File: src/rtl/console_mux_pkg.sv
// Shared defaults and sizing helpers for the multi-lane console FIFO.
package console_mux_pkg;

    localparam int DEF_WIDTH = 8;
    localparam int DEF_DEPTH = 16;

    // Sized for the default depth; the modules size their own pointers from parameters.
    typedef logic [$clog2(DEF_DEPTH):0]     ptr_t;
    typedef logic [$clog2(DEF_DEPTH+1)-1:0] level_t;

    // Select width that stays legal for a single-lane build.
    function automatic int clog2_min1(input int n);
        return (n <= 1) ? 1 : $clog2(n);
    endfunction

endpackage

File: src/rtl/fifo_lane.sv
// One FWFT byte lane: storage, wrap-bit pointers, occupancy flags and sticky overflow.
module fifo_lane
    import console_mux_pkg::*;
#(
    parameter int WIDTH     = DEF_WIDTH,
    parameter int DEPTH     = DEF_DEPTH,
    parameter int AF_THRESH = 12,
    parameter int PW        = $clog2(DEPTH),
    parameter int CW        = $clog2(DEPTH + 1)
) (
    input  logic             clk,
    input  logic             rst_n,
    input  logic             wr_en,
    input  logic [WIDTH-1:0] wr_data,
    input  logic             rd_en,
    input  logic             ovf_clr,
    output logic [WIDTH-1:0] head,
    output logic             empty,
    output logic             full,
    output logic             almost_full,
    output logic [CW-1:0]    level,
    output logic             overflow
);

    logic [WIDTH-1:0] mem [DEPTH];
    logic [PW:0]      w_ptr;
    logic [PW:0]      r_ptr;
    logic [PW:0]      ptr_diff;
    logic             do_push;
    logic             do_pop;

    assign empty       = (w_ptr == r_ptr);
    assign full        = (w_ptr[PW-1:0] == r_ptr[PW-1:0]) && (w_ptr[PW] != r_ptr[PW]);
    assign ptr_diff    = w_ptr - r_ptr;
    assign level       = CW'(ptr_diff);
    assign almost_full = (level >= CW'(AF_THRESH));
    assign head        = empty ? '0 : mem[r_ptr[PW-1:0]];

    // Both qualifiers use pre-edge flags, so a same-cycle pop never frees room for a push.
    assign do_push = wr_en && !full;
    assign do_pop  = rd_en && !empty;

    // NOTE: state registers use non-blocking assignments so every flop samples pre-edge values.
    always_ff @(posedge clk) begin
        if (!rst_n) begin
            w_ptr    <= '0;
            r_ptr    <= '0;
            overflow <= 1'b0;
        end else begin
            if (do_push) w_ptr <= w_ptr + 1'b1;
            if (do_pop)  r_ptr <= r_ptr + 1'b1;
            if (wr_en && full) overflow <= 1'b1;
            else if (ovf_clr)  overflow <= 1'b0;
        end
    end

    // NOTE: storage has no reset; stale contents are unreachable once the pointers are zeroed.
    always_ff @(posedge clk) begin
        if (rst_n && do_push) mem[w_ptr[PW-1:0]] <= wr_data;
    end

endmodule

File: src/rtl/multi_fifo.sv
// NCH independent byte FIFOs sharing one FWFT read port selected by rd_ch.
module multi_fifo
    import console_mux_pkg::*;
#(
    parameter int NCH       = 4,
    parameter int DEPTH     = DEF_DEPTH,
    parameter int WIDTH     = DEF_WIDTH,
    parameter int AF_THRESH = 12,
    parameter int CW        = $clog2(DEPTH + 1),
    parameter int SW        = clog2_min1(NCH)
) (
    input  logic                 clk,
    input  logic                 rst_n,
    input  logic [NCH-1:0]       wr_en,
    input  logic [NCH*WIDTH-1:0] wr_data,
    input  logic [SW-1:0]        rd_ch,
    input  logic                 rd_en,
    output logic [WIDTH-1:0]     rd_data,
    output logic                 rd_valid,
    output logic [NCH-1:0]       empty,
    output logic [NCH-1:0]       full,
    output logic [NCH-1:0]       almost_full,
    output logic [NCH*CW-1:0]    level,
    output logic [NCH-1:0]       overflow,
    input  logic [NCH-1:0]       ovf_clr
);

    logic [WIDTH-1:0] head [NCH];
    logic [NCH-1:0]   lane_rd;

    for (genvar g = 0; g < NCH; g++) begin : g_lane
        // An out-of-range rd_ch matches no lane, so its pop is dropped.
        assign lane_rd[g] = rd_en && (rd_ch == SW'(g));

        fifo_lane #(
            .WIDTH     (WIDTH),
            .DEPTH     (DEPTH),
            .AF_THRESH (AF_THRESH)
        ) u_lane (
            .clk         (clk),
            .rst_n       (rst_n),
            .wr_en       (wr_en[g]),
            .wr_data     (wr_data[g*WIDTH +: WIDTH]),
            .rd_en       (lane_rd[g]),
            .ovf_clr     (ovf_clr[g]),
            .head        (head[g]),
            .empty       (empty[g]),
            .full        (full[g]),
            .almost_full (almost_full[g]),
            .level       (level[g*CW +: CW]),
            .overflow    (overflow[g])
        );
    end

    // NOTE: every output of a combinational block gets a default first, so no latch is inferred.
    always_comb begin
        rd_data  = '0;
        rd_valid = 1'b0;
        for (int i = 0; i < NCH; i++) begin
            if (rd_ch == SW'(i)) begin
                rd_data  = head[i];
                rd_valid = !empty[i];
            end
        end
    end

endmodule
File: config.mk
export PLATFORM = ihp-sg13g2
export DESIGN_NAME = multi_fifo
export DESIGN_NICKNAME = d
export VERILOG_FILES = /design/src/rtl/console_mux_pkg.sv /design/src/rtl/fifo_lane.sv /design/src/rtl/multi_fifo.sv
export SDC_FILE = /design/constraint.sdc
export NUM_CORES = 1
export LEC_CHECK = 0
export BUFFER_PORTS_ARGS = -buffer_cell sg13g2_buf_2
export CAP_MARGIN = 20
export CELL_PAD_IN_SITES_DETAIL_PLACEMENT = 0
export CELL_PAD_IN_SITES_GLOBAL_PLACEMENT = 2
export CORE_ASPECT_RATIO = 2
export CORE_MARGIN = 24
export CORE_UTILIZATION = 42
export CTS_CLUSTER_DIAMETER = 200
export DETAILED_ROUTE_END_ITERATION = 10
export PLACE_DENSITY_LB_ADDON = 0.1
export SYNTH_ARGS = -nofsm -noshare
export SYNTH_HDL_FRONTEND = slang
export SYNTH_SLANG_ARGS = --single-unit
File: constraint.sdc
create_clock -name clk -period 1.5 [get_ports clk]
set_clock_uncertainty 0.05 [all_clocks]
set_input_delay 0.075 -clock clk [delete_from_list [all_inputs] [get_ports clk]]
set_output_delay 0.075 -clock clk [all_outputs]
set_load 0.05 [all_outputs]
Word level (Yosys, flattened, before mapping)
Memory sizes are Yosys's and may differ from the RTL's. A register that Yosys moved wholly into a read port is not among the register bits. Index checks and enable logic that the tools add are counted. Widths: inputs -> output; s select.

Memories kept: 4. Bits in writable memories: 512. Input bits: 45. Logic and storage cells: 120. Output and inout port bits: 45. Register bits: 44.

Memory list: g_lane[0].u_lane.mem (words 16, width 8, rd ports 1, clocked after Yosys merged registers in 1, write ports 1, line fifo_lane.sv:25) `logic [WIDTH-1:0] mem [DEPTH];`; g_lane[1].u_lane.mem (words 16, width 8, rd ports 1, clocked after Yosys merged registers in 1, write ports 1, line fifo_lane.sv:25); g_lane[2].u_lane.mem (words 16, width 8, rd ports 1, clocked after Yosys merged registers in 1, write ports 1, line fifo_lane.sv:25); g_lane[3].u_lane.mem (words 16, width 8, rd ports 1, clocked after Yosys merged registers in 1, write ports 1, line fifo_lane.sv:25).

Eq/ne operators: 15. Add/sub/neg operators: 12. Reductions and logical operators: 37. Mux-type cells: 36. Order comparisons: 4.

Operators by type and width (count): $mux 8 (8); $add 5x1->5 const B (8); $mux 4 (8); $logic_and 1x1->1 (24); $eq 5x5->1 (4); $ge 5x4->1 const B (4); $mux 1 (20); $sub 5x5->5 (4); $eq 4x4->1 (4); $logic_not 1->1 (8); $reduce_bool 2->1 (4); $eq 2x2->1 const B (2); $ne 1x1->1 (4); $eq 2x1->1 const B (1); $logic_not 2->1 (1).

Longest topological paths before layout
Gate-level depths: netlist of run 1.

Depth after elaboration: 7. Gate-level depth with buffers: 10. Mapped depth without buffers: 7.

Hierarchy
From an unflattened synthesis of run 1, not the netlist that was laid out.

Cells, all modules: 2165. Area total of the unflattened synthesis: 52655.6 sq um.

By module, submodules not included: fifo_lane (g_lane[1].u_lane ...) (seq. area each 7005.4 sq um, times used 2, cells an instance 524, area each 13101.7 sq um); fifo_lane (g_lane[0].u_lane) (seq. area each 7005.4 sq um, times used 1, cells an instance 524, area each 13098.1 sq um); fifo_lane (g_lane[3].u_lane) (seq. area each 7005.4 sq um, times used 1, cells an instance 575, area each 12882.2 sq um); multi_fifo (seq. area each 0.0 sq um, times used 1, cells an instance 18, area each 471.7 sq um).

Worst setup path after synthesis of run 1
No wires, ideal clock.

Path type: register to output. From: register g_lane[2].u_lane.r_ptr[0]. To: output port almost_full[2]. Path buffers: 3. Cell stages (with the launch flop): 10. Setup slack: -0.181 ns. Arrival time: 1.556 ns. Required time: 1.375 ns. Cell sequence: dfrbpq_1 > buf_4 > nor2b_1 > a21o_1 > buf_1 > a21oi_1 > nor2_1 > xnor2_1 > a21o_1 > buf_1.

Cells in the longest elaborated chain, start to end: 2.

Ends and longest elaborated chain: start, declared (line fifo_lane.sv:27) `logic [PW:0] r_ptr;`; start signal, assigned (line fifo_lane.sv:51) `if (do_pop) r_ptr <= r_ptr + 1'b1;`; $sub 5x5->5 (line fifo_lane.sv:34) `assign ptr_diff = w_ptr - r_ptr;`; via level[13] (line multi_fifo.sv:23) `output logic [NCH*CW-1:0] level,`; $ge 5x4->1 (line fifo_lane.sv:36) `assign almost_full = (level >= CW'(AF_THRESH));`; end, declared (line multi_fifo.sv:22) `output logic [NCH-1:0] almost_full,`.

The timed path passes the listed nets, and every way through them passes these cells.

==> results.py, run 1 <==
metrics = {
    "pwr": {
        "ir_worst_vdd_mv": 15.1,
        "p_leak_nw": 3950,
        "p_per_area_mw_per_mm2": 624,
        "power.total_mw": 40.4,
    },
    "worst_setup_path": {
        "rrSetupSlack_ns": -0.10,
        "r2r-end": "g_lane[2].u_lane.mem[13][6]$_DFFE_PP_",
        "slowest_stage": "a22oi_1",
        "critical_path_class": "reg2out",
        "cp_cell_sequence": "buf_8, buf_16, mux4_1, a22oi_1, nand2_2, a22oi_1, buf_8, nand2_2, buf_8",
        "slowest_delay_ns": 0.26,
        "cpMostUsedCell": "buf_8",
        "crit_fanout": 4,
        "crit_family": "buffers and inverters",
        "cp-start-kind": "flip-flop",
        "path_buf_inv": 4,
        "end_kind": "primary output",
        "crit_required_ns": 1.37,
        "r2r_cells": 10,
        "r2r_start": "g_lane[2].u_lane.w_ptr[2]$_SDFFE_PN0P_",
        "crit_arrival_ns": 1.76,
    },
    "grt": {
        "grt_pass1_vias": 19129,
        "grt_max_degree": 17,
        "track_usage_pct": 8.51,
        "grt_pass1_wl_mm": 152,
        "antenna_found_initial": 1,
        "grt_remaining_overflow": 0,
    },
    "timing": {
        "tightestPinTransition_ns": 0.303,
        "fin_setup_tns_ns": -13.44,
        "layout_setup_ws_ns": -0.381,
        "drv_fanout": 1,
        "drv_slew": 0,
        "hold_viol": 0,
        "slew_headroom_pct": 87.9,
        "rsz0062_at_grt": "yes",
        "fin_crit_sh_pct": 125,
        "fin_crit_ns": 1.88,
        "setup_viol": 165,
        "fmax_mhz": 532,
    },
    "cts": {
        "cts_num_sinks": 572,
        "root_buffer": "buf_16",
        "insertion_delay_ns": 0.33,
        "clockBufferDepth": 3,
        "numCtsBuffers": 89,
        "path_clk_slew_ns": 0.02,
        "htree_levels": 4,
        "cts_tree": "built",
    },
    "place": {
        "dp_hpwl_mm": 78.7,
        "port_buffers": 89,
        "placed_area_sq_mm": 0.0572,
        "numPlacedInstances": 2785,
        "gp_congestion": 0.487,
    },
    "detailed_routing": {
        "postRouteWirelength_mm": 104,
        "drc": 0,
        "final_antenna_net_count": 0,
        "dr.pass1.iters": 4,
        "drt_iter0_markers": 792,
        "vias_per_cell": 5.83,
        "wl_per_cell_um": 34.7,
        "vias": 17559,
    },
    "layout": {
        "fillers": 6212,
        "fin_area_sq_mm": 0.0647,
        "register_area_sq_mm": 0.0281,
        "utilization_pct": 54.0,
        "fin_cells": 3010,
        "synthToLayoutAreaGrowth_pct": 27.2,
        "diodes": 0,
        "final_layout_size_suffix_gt1_share_pct": 18.9,
        "fin_nets": 3048,
        "multi_input_area_sq_mm": 0.0202,
    },
    "hold_path": {
        "whs_path_depth": 3,
        "hp-start": "wr_data[14]",
        "hold_path_class": "in2reg",
        "hold_end": "g_lane[1].u_lane.mem[2][6]$_DFFE_PP_",
    },
    "yosys": {
        "yosysSeqAreaShare_pct": 55.1,
        "yosys_warnings": 1,
        "syn_area_per_cell_sq_um": 24.9,
        "synth_top_area_share_pct": 55.1,
        "yosys-top-cells-area": "dfrbpq_1 (55%), mux2_1 (19%), mux4_1 (9.7%)",
        "ys.flop_type": "dfrbpq_1",
        "yosysUniqueCellTypes": 41,
        "syn_inst": 2043,
        "netlist.top_cell.by_area": "dfrbpq_1",
        "ys_seq_elements": 572,
        "netlist_area_sq_mm": 0.0509,
    },
    "floorplan": {
        "die_width_um": 294,
        "start_util_pct": 42.4,
        "dieArea_sq_mm": 0.159,
        "fp.dieH_um": 540,
        "rows": 129,
        "core_area_sq_mm": 0.120,
        "num_io_pins": 90,
        "tap_cells": 0,
    },
    "status": {
        "violations": "max-fanout violations, negative setup slack",
        "run_status": "finished, violations left",
    },
    "flow_run": {
        "maxCapViolCount": 0,
    },
}
cell usage in the layout, fill, tap and decap left out, drive strengths merged:
| cell type | netlist | layout |
|---|---|---|
| o21ai | 18 | 18 |
| dlygate4sd3 | 0 | 39 |
| and2 | 64 | 64 |
| a221oi | 5 | 5 |
| inv | 20 | 21 |
| nand2b | 26 | 26 |
| nand3 | 28 | 28 |
| a21o | 8 | 8 |
| or4 | 1 | 1 |
| a21oi | 39 | 39 |
| xor2 | 8 | 8 |
| mux2 | 531 | 531 |
| nand2 | 60 | 60 |
| mux4 | 129 | 129 |
| nor4 | 5 | 5 |
| nor2 | 58 | 58 |
| nand4 | 18 | 18 |
| nor2b | 42 | 42 |
| xnor2 | 65 | 65 |
| dfrbpq | 572 | 572 |
| and3 | 3 | 3 |
| nor3 | 17 | 17 |
| a22oi | 41 | 41 |
| buf | 261 | 617 |
| and4 | 6 | 6 |
| nand3b | 3 | 3 |
| tiehi | 1 | 572 |
| or2 | 9 | 9 |
| or3 | 5 | 5 |
metrics by stage:
| stage | worst slack [ns] | hold WS (ns) |
|---|---|---|
| 4_1_cts | -0.483 | 0.00435 |
| 6_report | -0.381 | 0.0838 |
| 5_1_grt | -0.551 | 0.0225 |
| 3_5_place_dp | -0.296 | 0.238 |
| 2_1_floorplan | -0.0637 | 0.139 |
| 3_3_place_gp | -0.281 | 0.234 |
synth_stat cells (3+ instances only):
master	count
dfrbpq_1	572
mux2_1	531
buf_1	142
mux4_1	129
xnor2_1	65
and2_1	64
nand2_1	58
buf_2	55
nor2_1	47
a22oi_1	41
nor2b_1	39
a21oi_1	37
buf_4	34
nand3_1	28
buf_8	27
nand2b_1	25
inv_1	19
nand4_1	18
o21ai_1	18
nor2_2	11
nor3_1	10
a21o_1	8
xor2_1	8
nor3_2	7
or2_1	7
and4_1	6
a221oi_1	5
or3_1	5
nor4_1	4
and3_2	3
buf_16	3
nand3b_1	3
nor2b_2	3
final cells by class:
cell class / instances / area share [%]
clock inverters: 1 / 0.0168
clock buffers: 97 / 6.80
flip-flops and latches: 572 / 43.4
inverters: 20 / 0.193
tie cells: 572 / 6.42
repair buffers: 559 / 11.9
multi-input cells: 1189 / 31.3
repair_timing:
| action | in CTS | in global routing |
|---|---|---|
| pin swaps | 60 | 85 |
| endpoints found under the hold margin | 174 | 0 |
| setup endpoints to repair | 100 | 302 |
| hold buffers | 39 | 0 |
| setup buffers | 47 | 60 |
| gates resized for setup | 182 | 131 |
state kept, by name (all words and copies together) (netlist names), named ones only:
signal	flops
g_lane.u_lane.mem	512
g_lane.u_lane.overflow	4
g_lane.u_lane.w_ptr	20
g_lane.u_lane.r_ptr	20
per-layer routing:
metal,wire [um],vias up,GRT usage [%]
Metal1,-,9197,-
Metal3,40600,162,12.1
Metal5,2,-,0
Metal4,1160,2,0.0476
Metal2,62600,8198,22.9
where the power goes:
group          internal, mW  switching [mW]
registers              22.3           0.426
logic                  1.97            1.56
clock network          9.39            4.71
total                  33.7            6.70
how the worst max path moves through the flow:
stage / endpoint / slack, ns / cells past startpoint
final: rd_data[7] / -0.38 / 9
after global routing: rd_data[7] / -0.55 / 9
after CTS: rd_data[7] / -0.48 / 9
after detailed placement: rd_data[7] / -0.30 / 9
after global placement: rd_data[7] / -0.28 / 9
after floorplan: almost_full[2] / -0.06 / 9
cells by family after synthesis:
group	share of synthesized area, %
XOR/XNOR	2.08
other	0.0143
multiplexers	28.6
buffers and inverters	5.74
AND/OR/NAND/NOR	6.22
AO/OA/AOI/OAI	2.25
flip-flops	55.1
worst register-to-register path, stage by stage (launching register included):
cell and delay [ns]:
dfrbpq_2 0.19, xnor2_1 0.16, buf_1 0.11, buf_2 0.08, nand4_1 0.18, o21ai_1 0.15, buf_2 0.13, nor3_2 0.08
and2_1 0.11, buf_8 0.10, mux2_1 0.15
Power figures use the tool's default switching activity.
==> run 2: changes to the inputs <==
- SKIP_CTS_REPAIR_TIMING: not set -> 1
==> results.py, run 2 (synthesis results as in run 1) <==
metrics = {
    "worst_setup_path": {
        "end_kind": "primary output",
        "crit_fanout": 7,
        "crit_arrival_ns": 1.77,
        "slowest_stage": "a22oi_1",
        "critical_path_class": "reg2out",
        "path_buf_inv": 4,
        "cp_cell_sequence": "buf_8, buf_1, mux4_1, nor2b_1, a21oi_1, a21oi_1, a22oi_1, buf_8, nand2_2, buf_8",
        "crit_family": "buffers and inverters",
        "cp-start-kind": "flip-flop",
        "cpMostUsedCell": "buf_8",
        "crit_required_ns": 1.37,
        "slowest_delay_ns": 0.25,
    },
    "pwr": {
        "power_frac_comb_pct": 8.5,
        "power_switching_mw": 6.69,
        "power.total_mw": 40.3,
        "p_per_area_mw_per_mm2": 629,
        "p_clk_share_pct": 35.0,
        "seqPwrFrac_pct": 56.4,
        "swShare_pct": 16.6,
        "ir_worst_vdd_mv": 16.4,
        "p_leak_nw": 3980,
        "intPower_mw": 33.6,
    },
    "layout": {
        "layout_commonest_cell": "tiehi",
        "final_layout_size_suffix_gt1_share_pct": 17.6,
        "fillers": 6222,
        "fin_nets": 3022,
        "synthToLayoutAreaGrowth_pct": 26.0,
        "multi_input_area_sq_mm": 0.0202,
        "final_cell_mix": "tiehi (572), dfrbpq_1 (542), mux2_1 (531)",
        "diodes": 0,
        "fin_area_sq_mm": 0.0641,
        "largest_reg_flops": 512,
        "register_area_sq_mm": 0.0281,
    },
    "place": {
        "gp_congestion": 0.487,
        "port_buffers": 89,
        "placed_area_sq_mm": 0.0572,
        "dp_hpwl_mm": 78.7,
    },
    "status": {
        "run_status": "finished, violations left",
        "violations": "max-fanout violations, negative setup slack",
    },
    "timing": {
        "fin_crit_sh_pct": 126,
        "fin_crit_ns": 1.89,
        "fmax_mhz": 529,
        "setup_viol": 21,
        "slew_headroom_pct": 88.5,
        "hold_viol": 0,
        "drv_fanout": 1,
        "drv_slew": 0,
        "tightestPinTransition_ns": 0.287,
        "layout_setup_ws_ns": -0.390,
        "rsz0062_at_grt": "yes",
    },
    "floorplan": {
        "die_width_um": 294,
        "start_util_pct": 42.4,
        "core_area_sq_mm": 0.120,
        "num_io_pins": 90,
        "fp.dieH_um": 540,
        "tap_cells": 0,
        "rows": 129,
        "dieArea_sq_mm": 0.159,
    },
    "detailed_routing": {
        "drt_iter0_markers": 817,
        "vias": 17384,
        "vias_per_cell": 5.83,
        "wl_per_cell_um": 34.9,
        "drc": 0,
        "dr.pass1.iters": 4,
        "final_antenna_net_count": 0,
        "postRouteWirelength_mm": 104,
    },
    "hold_path": {
        "hold_path_class": "in2reg",
    },
    "cts": {
        "numCtsBuffers": 89,
        "root_buffer": "buf_16",
        "clockBufferDepth": 3,
        "cts_num_sinks": 572,
        "cts_tree": "built",
        "path_clk_slew_ns": 0.03,
        "insertion_delay_ns": 0.33,
        "htree_levels": 4,
    },
    "grt": {
        "grt_pass1_wl_mm": 150,
        "grt_pass1_vias": 18769,
        "grt_remaining_overflow": 0,
        "antenna_found_initial": 1,
        "track_usage_pct": 8.40,
        "grt_max_degree": 17,
    },
    "flow_run": {
        "maxCapViolCount": 0,
    },
}
==> run 2: cell types whose count changed in the layout (fill, tap and decap cells not counted), moves of 3 or more <==
cell,delta
nand2_2,-10
nor2_2,-6
buf_16,-6
nand2_1,+10
a21oi_2,-5
dlygate4sd3_1,-3
nor2_1,+6
buf_8,-3
and2_2,+3
and2_1,-3
buf_2,-15
a21oi_1,+5
==> run 2: final cells by class <==
| class | instances | share of cell area [%] |
|---|---|---|
| clock buffers | 97 | 6.86 |
| clock inverters | 1 | 0.0170 |
| inverters | 20 | 0.190 |
| multi-input cells | 1189 | 31.4 |
| flip-flops and latches | 572 | 43.8 |
| tie cells | 572 | 6.48 |
| repair buffers | 533 | 11.2 |
==> run 2: final timing paths <==
path / from / to / slack [ns] / cells past startpoint
hold / removal: wr_data[11] / g_lane[1].u_lane.mem[12][3]$_DFFE_PP_ / 0.07 / 3
hold reg to reg: g_lane[1].u_lane.mem[4][2]$_DFFE_PP_ / g_lane[1].u_lane.mem[4][2]$_DFFE_PP_ / 0.26 / 1
setup reg to reg: g_lane[2].u_lane.w_ptr[2]$_SDFFE_PN0P_ / g_lane[2].u_lane.r_ptr[4]$_SDFFE_PN0P_ / -0.02 / 7
setup / recovery: flip-flop / rd_data[7] / -0.39 / 10
==> run 2: power by group through the flow <==
stage / Combinational [mW] / Clock, mW / Sequential, mW
2_1_floorplan: 2.33 / 0 / 22.7
5_1_grt: 3.73 / 14.8 / 22.8
3_5_place_dp: 3.18 / 0 / 22.9
6_report: 3.43 / 14.1 / 22.8
4_1_cts: 3.21 / 14.3 / 22.7
3_3_place_gp: 3.16 / 0 / 22.9
==> run 2: worst reg2reg max path: cells and delay by family (launching register included) <==
family / cells / stage delay [ns]
flops: 1 / 0.19
compound gates: 1 / 0.20
simple gates: 3 / 0.52
xor+xnor: 2 / 0.30
buf+inv: 1 / 0.15
==> run 2: stage by stage <==
stage,TNS (ns),instances,worst slack (ns),utilization [%],hold WS [ns]
after floorplan,-0.0754,2614,-0.0637,-,0.139
after global placement,-1.71,2785,-0.281,47.7,0.234
after detailed placement,-2.52,2785,-0.296,47.7,0.238
after CTS,-10.85,2883,-0.707,51.4,-0.169
after global routing,-12.88,2984,-0.565,53.5,0.00913
final,-3.80,2984,-0.390,53.5,0.0671
==> run 2: per-layer routing <==
layer / GRT usage [%] / vias to the layer above / wire [um]
Metal1: - / 9150 / -
Metal2: 22.5 / 8100 / 62400
Metal3: 12.0 / 134 / 40400
Metal4: 0.0476 / 0 / 1200
Metal5: 0 / - / 0
==> run 3: changes to the inputs <==
- CORE_MARGIN: 24 -> 35
- CTS_CLUSTER_SIZE: not set -> 4
- TNS_END_PERCENT: not set -> 50
==> results.py, run 3 (synthesis results as in run 1) <==
metrics = {
    "status": {
        "run_status": "finished, violations left",
        "violations": "max-fanout violations, negative setup slack",
    },
    "worst_setup_path": {
        "crit_start": "g_lane[2].u_lane.r_ptr[2]$_SDFFE_PN0P_",
        "critical_path.endpoint": "rd_data[2]",
        "r2r_cells": 9,
        "cp-start-kind": "flip-flop",
        "r2r_start": "g_lane[2].u_lane.r_ptr[2]$_SDFFE_PN0P_",
        "end_kind": "primary output",
        "critical_path_class": "reg2out",
        "crit_arrival_ns": 1.83,
        "crit_required_ns": 1.37,
        "r2r-end": "g_lane[2].u_lane.mem[7][6]$_DFFE_PP_",
        "crit_fanout": 4,
        "rrSetupSlack_ns": -0.06,
    },
    "grt": {
        "grt_max_degree": 17,
        "grt_pass1_wl_mm": 153,
        "track_usage_pct": 7.74,
        "grt_pass1_vias": 19125,
        "grt_remaining_overflow": 0,
        "antenna_found_initial": 0,
    },
    "flow_run": {
        "maxCapViolCount": 0,
    },
    "timing": {
        "drv_slew": 0,
        "rsz0062_at_grt": "yes",
        "tightestPinTransition_ns": 0.391,
        "drv_fanout": 1,
        "setup_viol": 105,
        "layout_setup_ws_ns": -0.458,
        "holdWs_ns": 0.0780,
        "hold_viol": 0,
        "fin_crit_sh_pct": 131,
        "fmax_mhz": 511,
        "slew_headroom_pct": 84.4,
        "fin_crit_ns": 1.96,
    },
    "layout": {
        "fin_area_sq_mm": 0.0704,
        "fillers": 5836,
        "final_cell_mix": "tiehi (572), dfrbpq_1 (545), mux2_1 (531)",
        "largest_reg_flops": 512,
        "synthToLayoutAreaGrowth_pct": 38.5,
        "final_layout_size_suffix_gt1_share_pct": 21.4,
        "diodes": 0,
        "fin_nets": 3199,
        "layout_commonest_cell": "tiehi",
    },
    "floorplan": {
        "die_width_um": 316,
        "start_util_pct": 42.4,
        "dieArea_sq_mm": 0.178,
        "num_io_pins": 90,
        "core_area_sq_mm": 0.120,
        "rows": 129,
        "fp.dieH_um": 562,
        "tap_cells": 0,
    },
    "pwr": {
        "p_per_area_mw_per_mm2": 755,
        "ir_worst_vdd_mv": 15.8,
        "p_leak_nw": 3750,
    },
    "detailed_routing": {
        "postRouteWirelength_mm": 108,
        "drt_iter0_markers": 951,
        "dr.pass1.iters": 5,
        "vias": 18135,
        "wl_per_cell_um": 34.1,
        "vias_per_cell": 5.72,
        "drc": 0,
        "final_antenna_net_count": 0,
    },
    "cts": {
        "htree_levels": 5,
        "numCtsBuffers": 192,
        "insertion_delay_ns": 0.41,
        "clockBufferDepth": 4,
        "cts_num_sinks": 572,
        "path_clk_slew_ns": 0.02,
        "root_buffer": "buf_16",
        "cts_tree": "built",
    },
    "place": {
        "dp_slack_ns": -0.208,
        "port_buffers": 89,
        "gp_congestion": 0.494,
        "placed_area_sq_mm": 0.0571,
        "dp_hpwl_mm": 78.5,
    },
    "hold_path": {
        "hold_path_class": "in2reg",
    },
}
-- run 3: cell count changes in the layout (fill, tap and decap cells not counted), moves of 11 or more --
cell     change
buf_8       +14
buf_16     +122
buf_1       +53
nand2_1     -11
nand2_2     +11
-- run 3: worst min-delay path by stage --
stage,from,end,depth (start not counted)
after floorplan,wr_en[1],g_lane[1].u_lane.overflow$_SDFFE_PN0P_,2
after detailed placement,wr_data[1],g_lane[0].u_lane.mem[0][1]$_DFFE_PP_,2
after global routing,rst_n,g_lane[3].u_lane.w_ptr[4]$_SDFFE_PN0P_,3
final,rst_n,g_lane[3].u_lane.w_ptr[4]$_SDFFE_PN0P_,3
after CTS,wr_data[27],g_lane[3].u_lane.mem[11][3]$_DFFE_PP_,2
after global placement,wr_data[1],g_lane[0].u_lane.mem[0][1]$_DFFE_PP_,2
-- run 3: stage by stage --
stage          utilization [%]  setup TNS (ns)  instances  power (mW)
5_1_grt                   58.8          -27.39       3170        54.5
6_report                  58.8           -7.27       3170        53.2
3_3_place_gp              47.7           -2.37       2783        26.0
3_5_place_dp              47.7           -2.67       2783        26.1
2_1_floorplan                -         -0.0754       2614        25.1
4_1_cts                   55.5          -12.84       2993        53.0
-- run 3: worst max-delay path, stage by stage, from the launching register on --
cell and delay (ns):
dfrbpq_2 0.19, xnor2_1 0.20, and4_1 0.24, a21oi_2 0.14, a22oi_1 0.22, buf_8 0.14
nand3_1 0.11, buf_4 0.12, buf_16 0.08
-- run 3: layer usage --
metal / up-vias / GRT usage (%) / wire length (um) / share of wire [%]
Metal4: 0 / 0.0399 / 1600 / 1.5
Metal1: 9550 / - / - / -
Metal5: - / 0 / 0 / 0
Metal2: 8378 / 20.6 / 64400 / 60
Metal3: 207 / 11.2 / 42200 / 39
-- run 3: cell type report --
cell class / count / area (sq um) / area share, %
multi-input combinational: 1189 / 20300 / 28.8
sequential: 572 / 28100 / 39.8
clock buffer: 210 / 9410 / 13.4
timing repair buffer: 607 / 8400 / 11.9
inverter: 20 / 122 / 0.173
tie: 572 / 4150 / 5.89
-- run 3: power by group --
part | internal, mW | switching [mW]
clock network | 20.0 | 6.85
registers | 22.3 | 0.420
logic | 1.99 | 1.56
total | 44.3 | 8.84
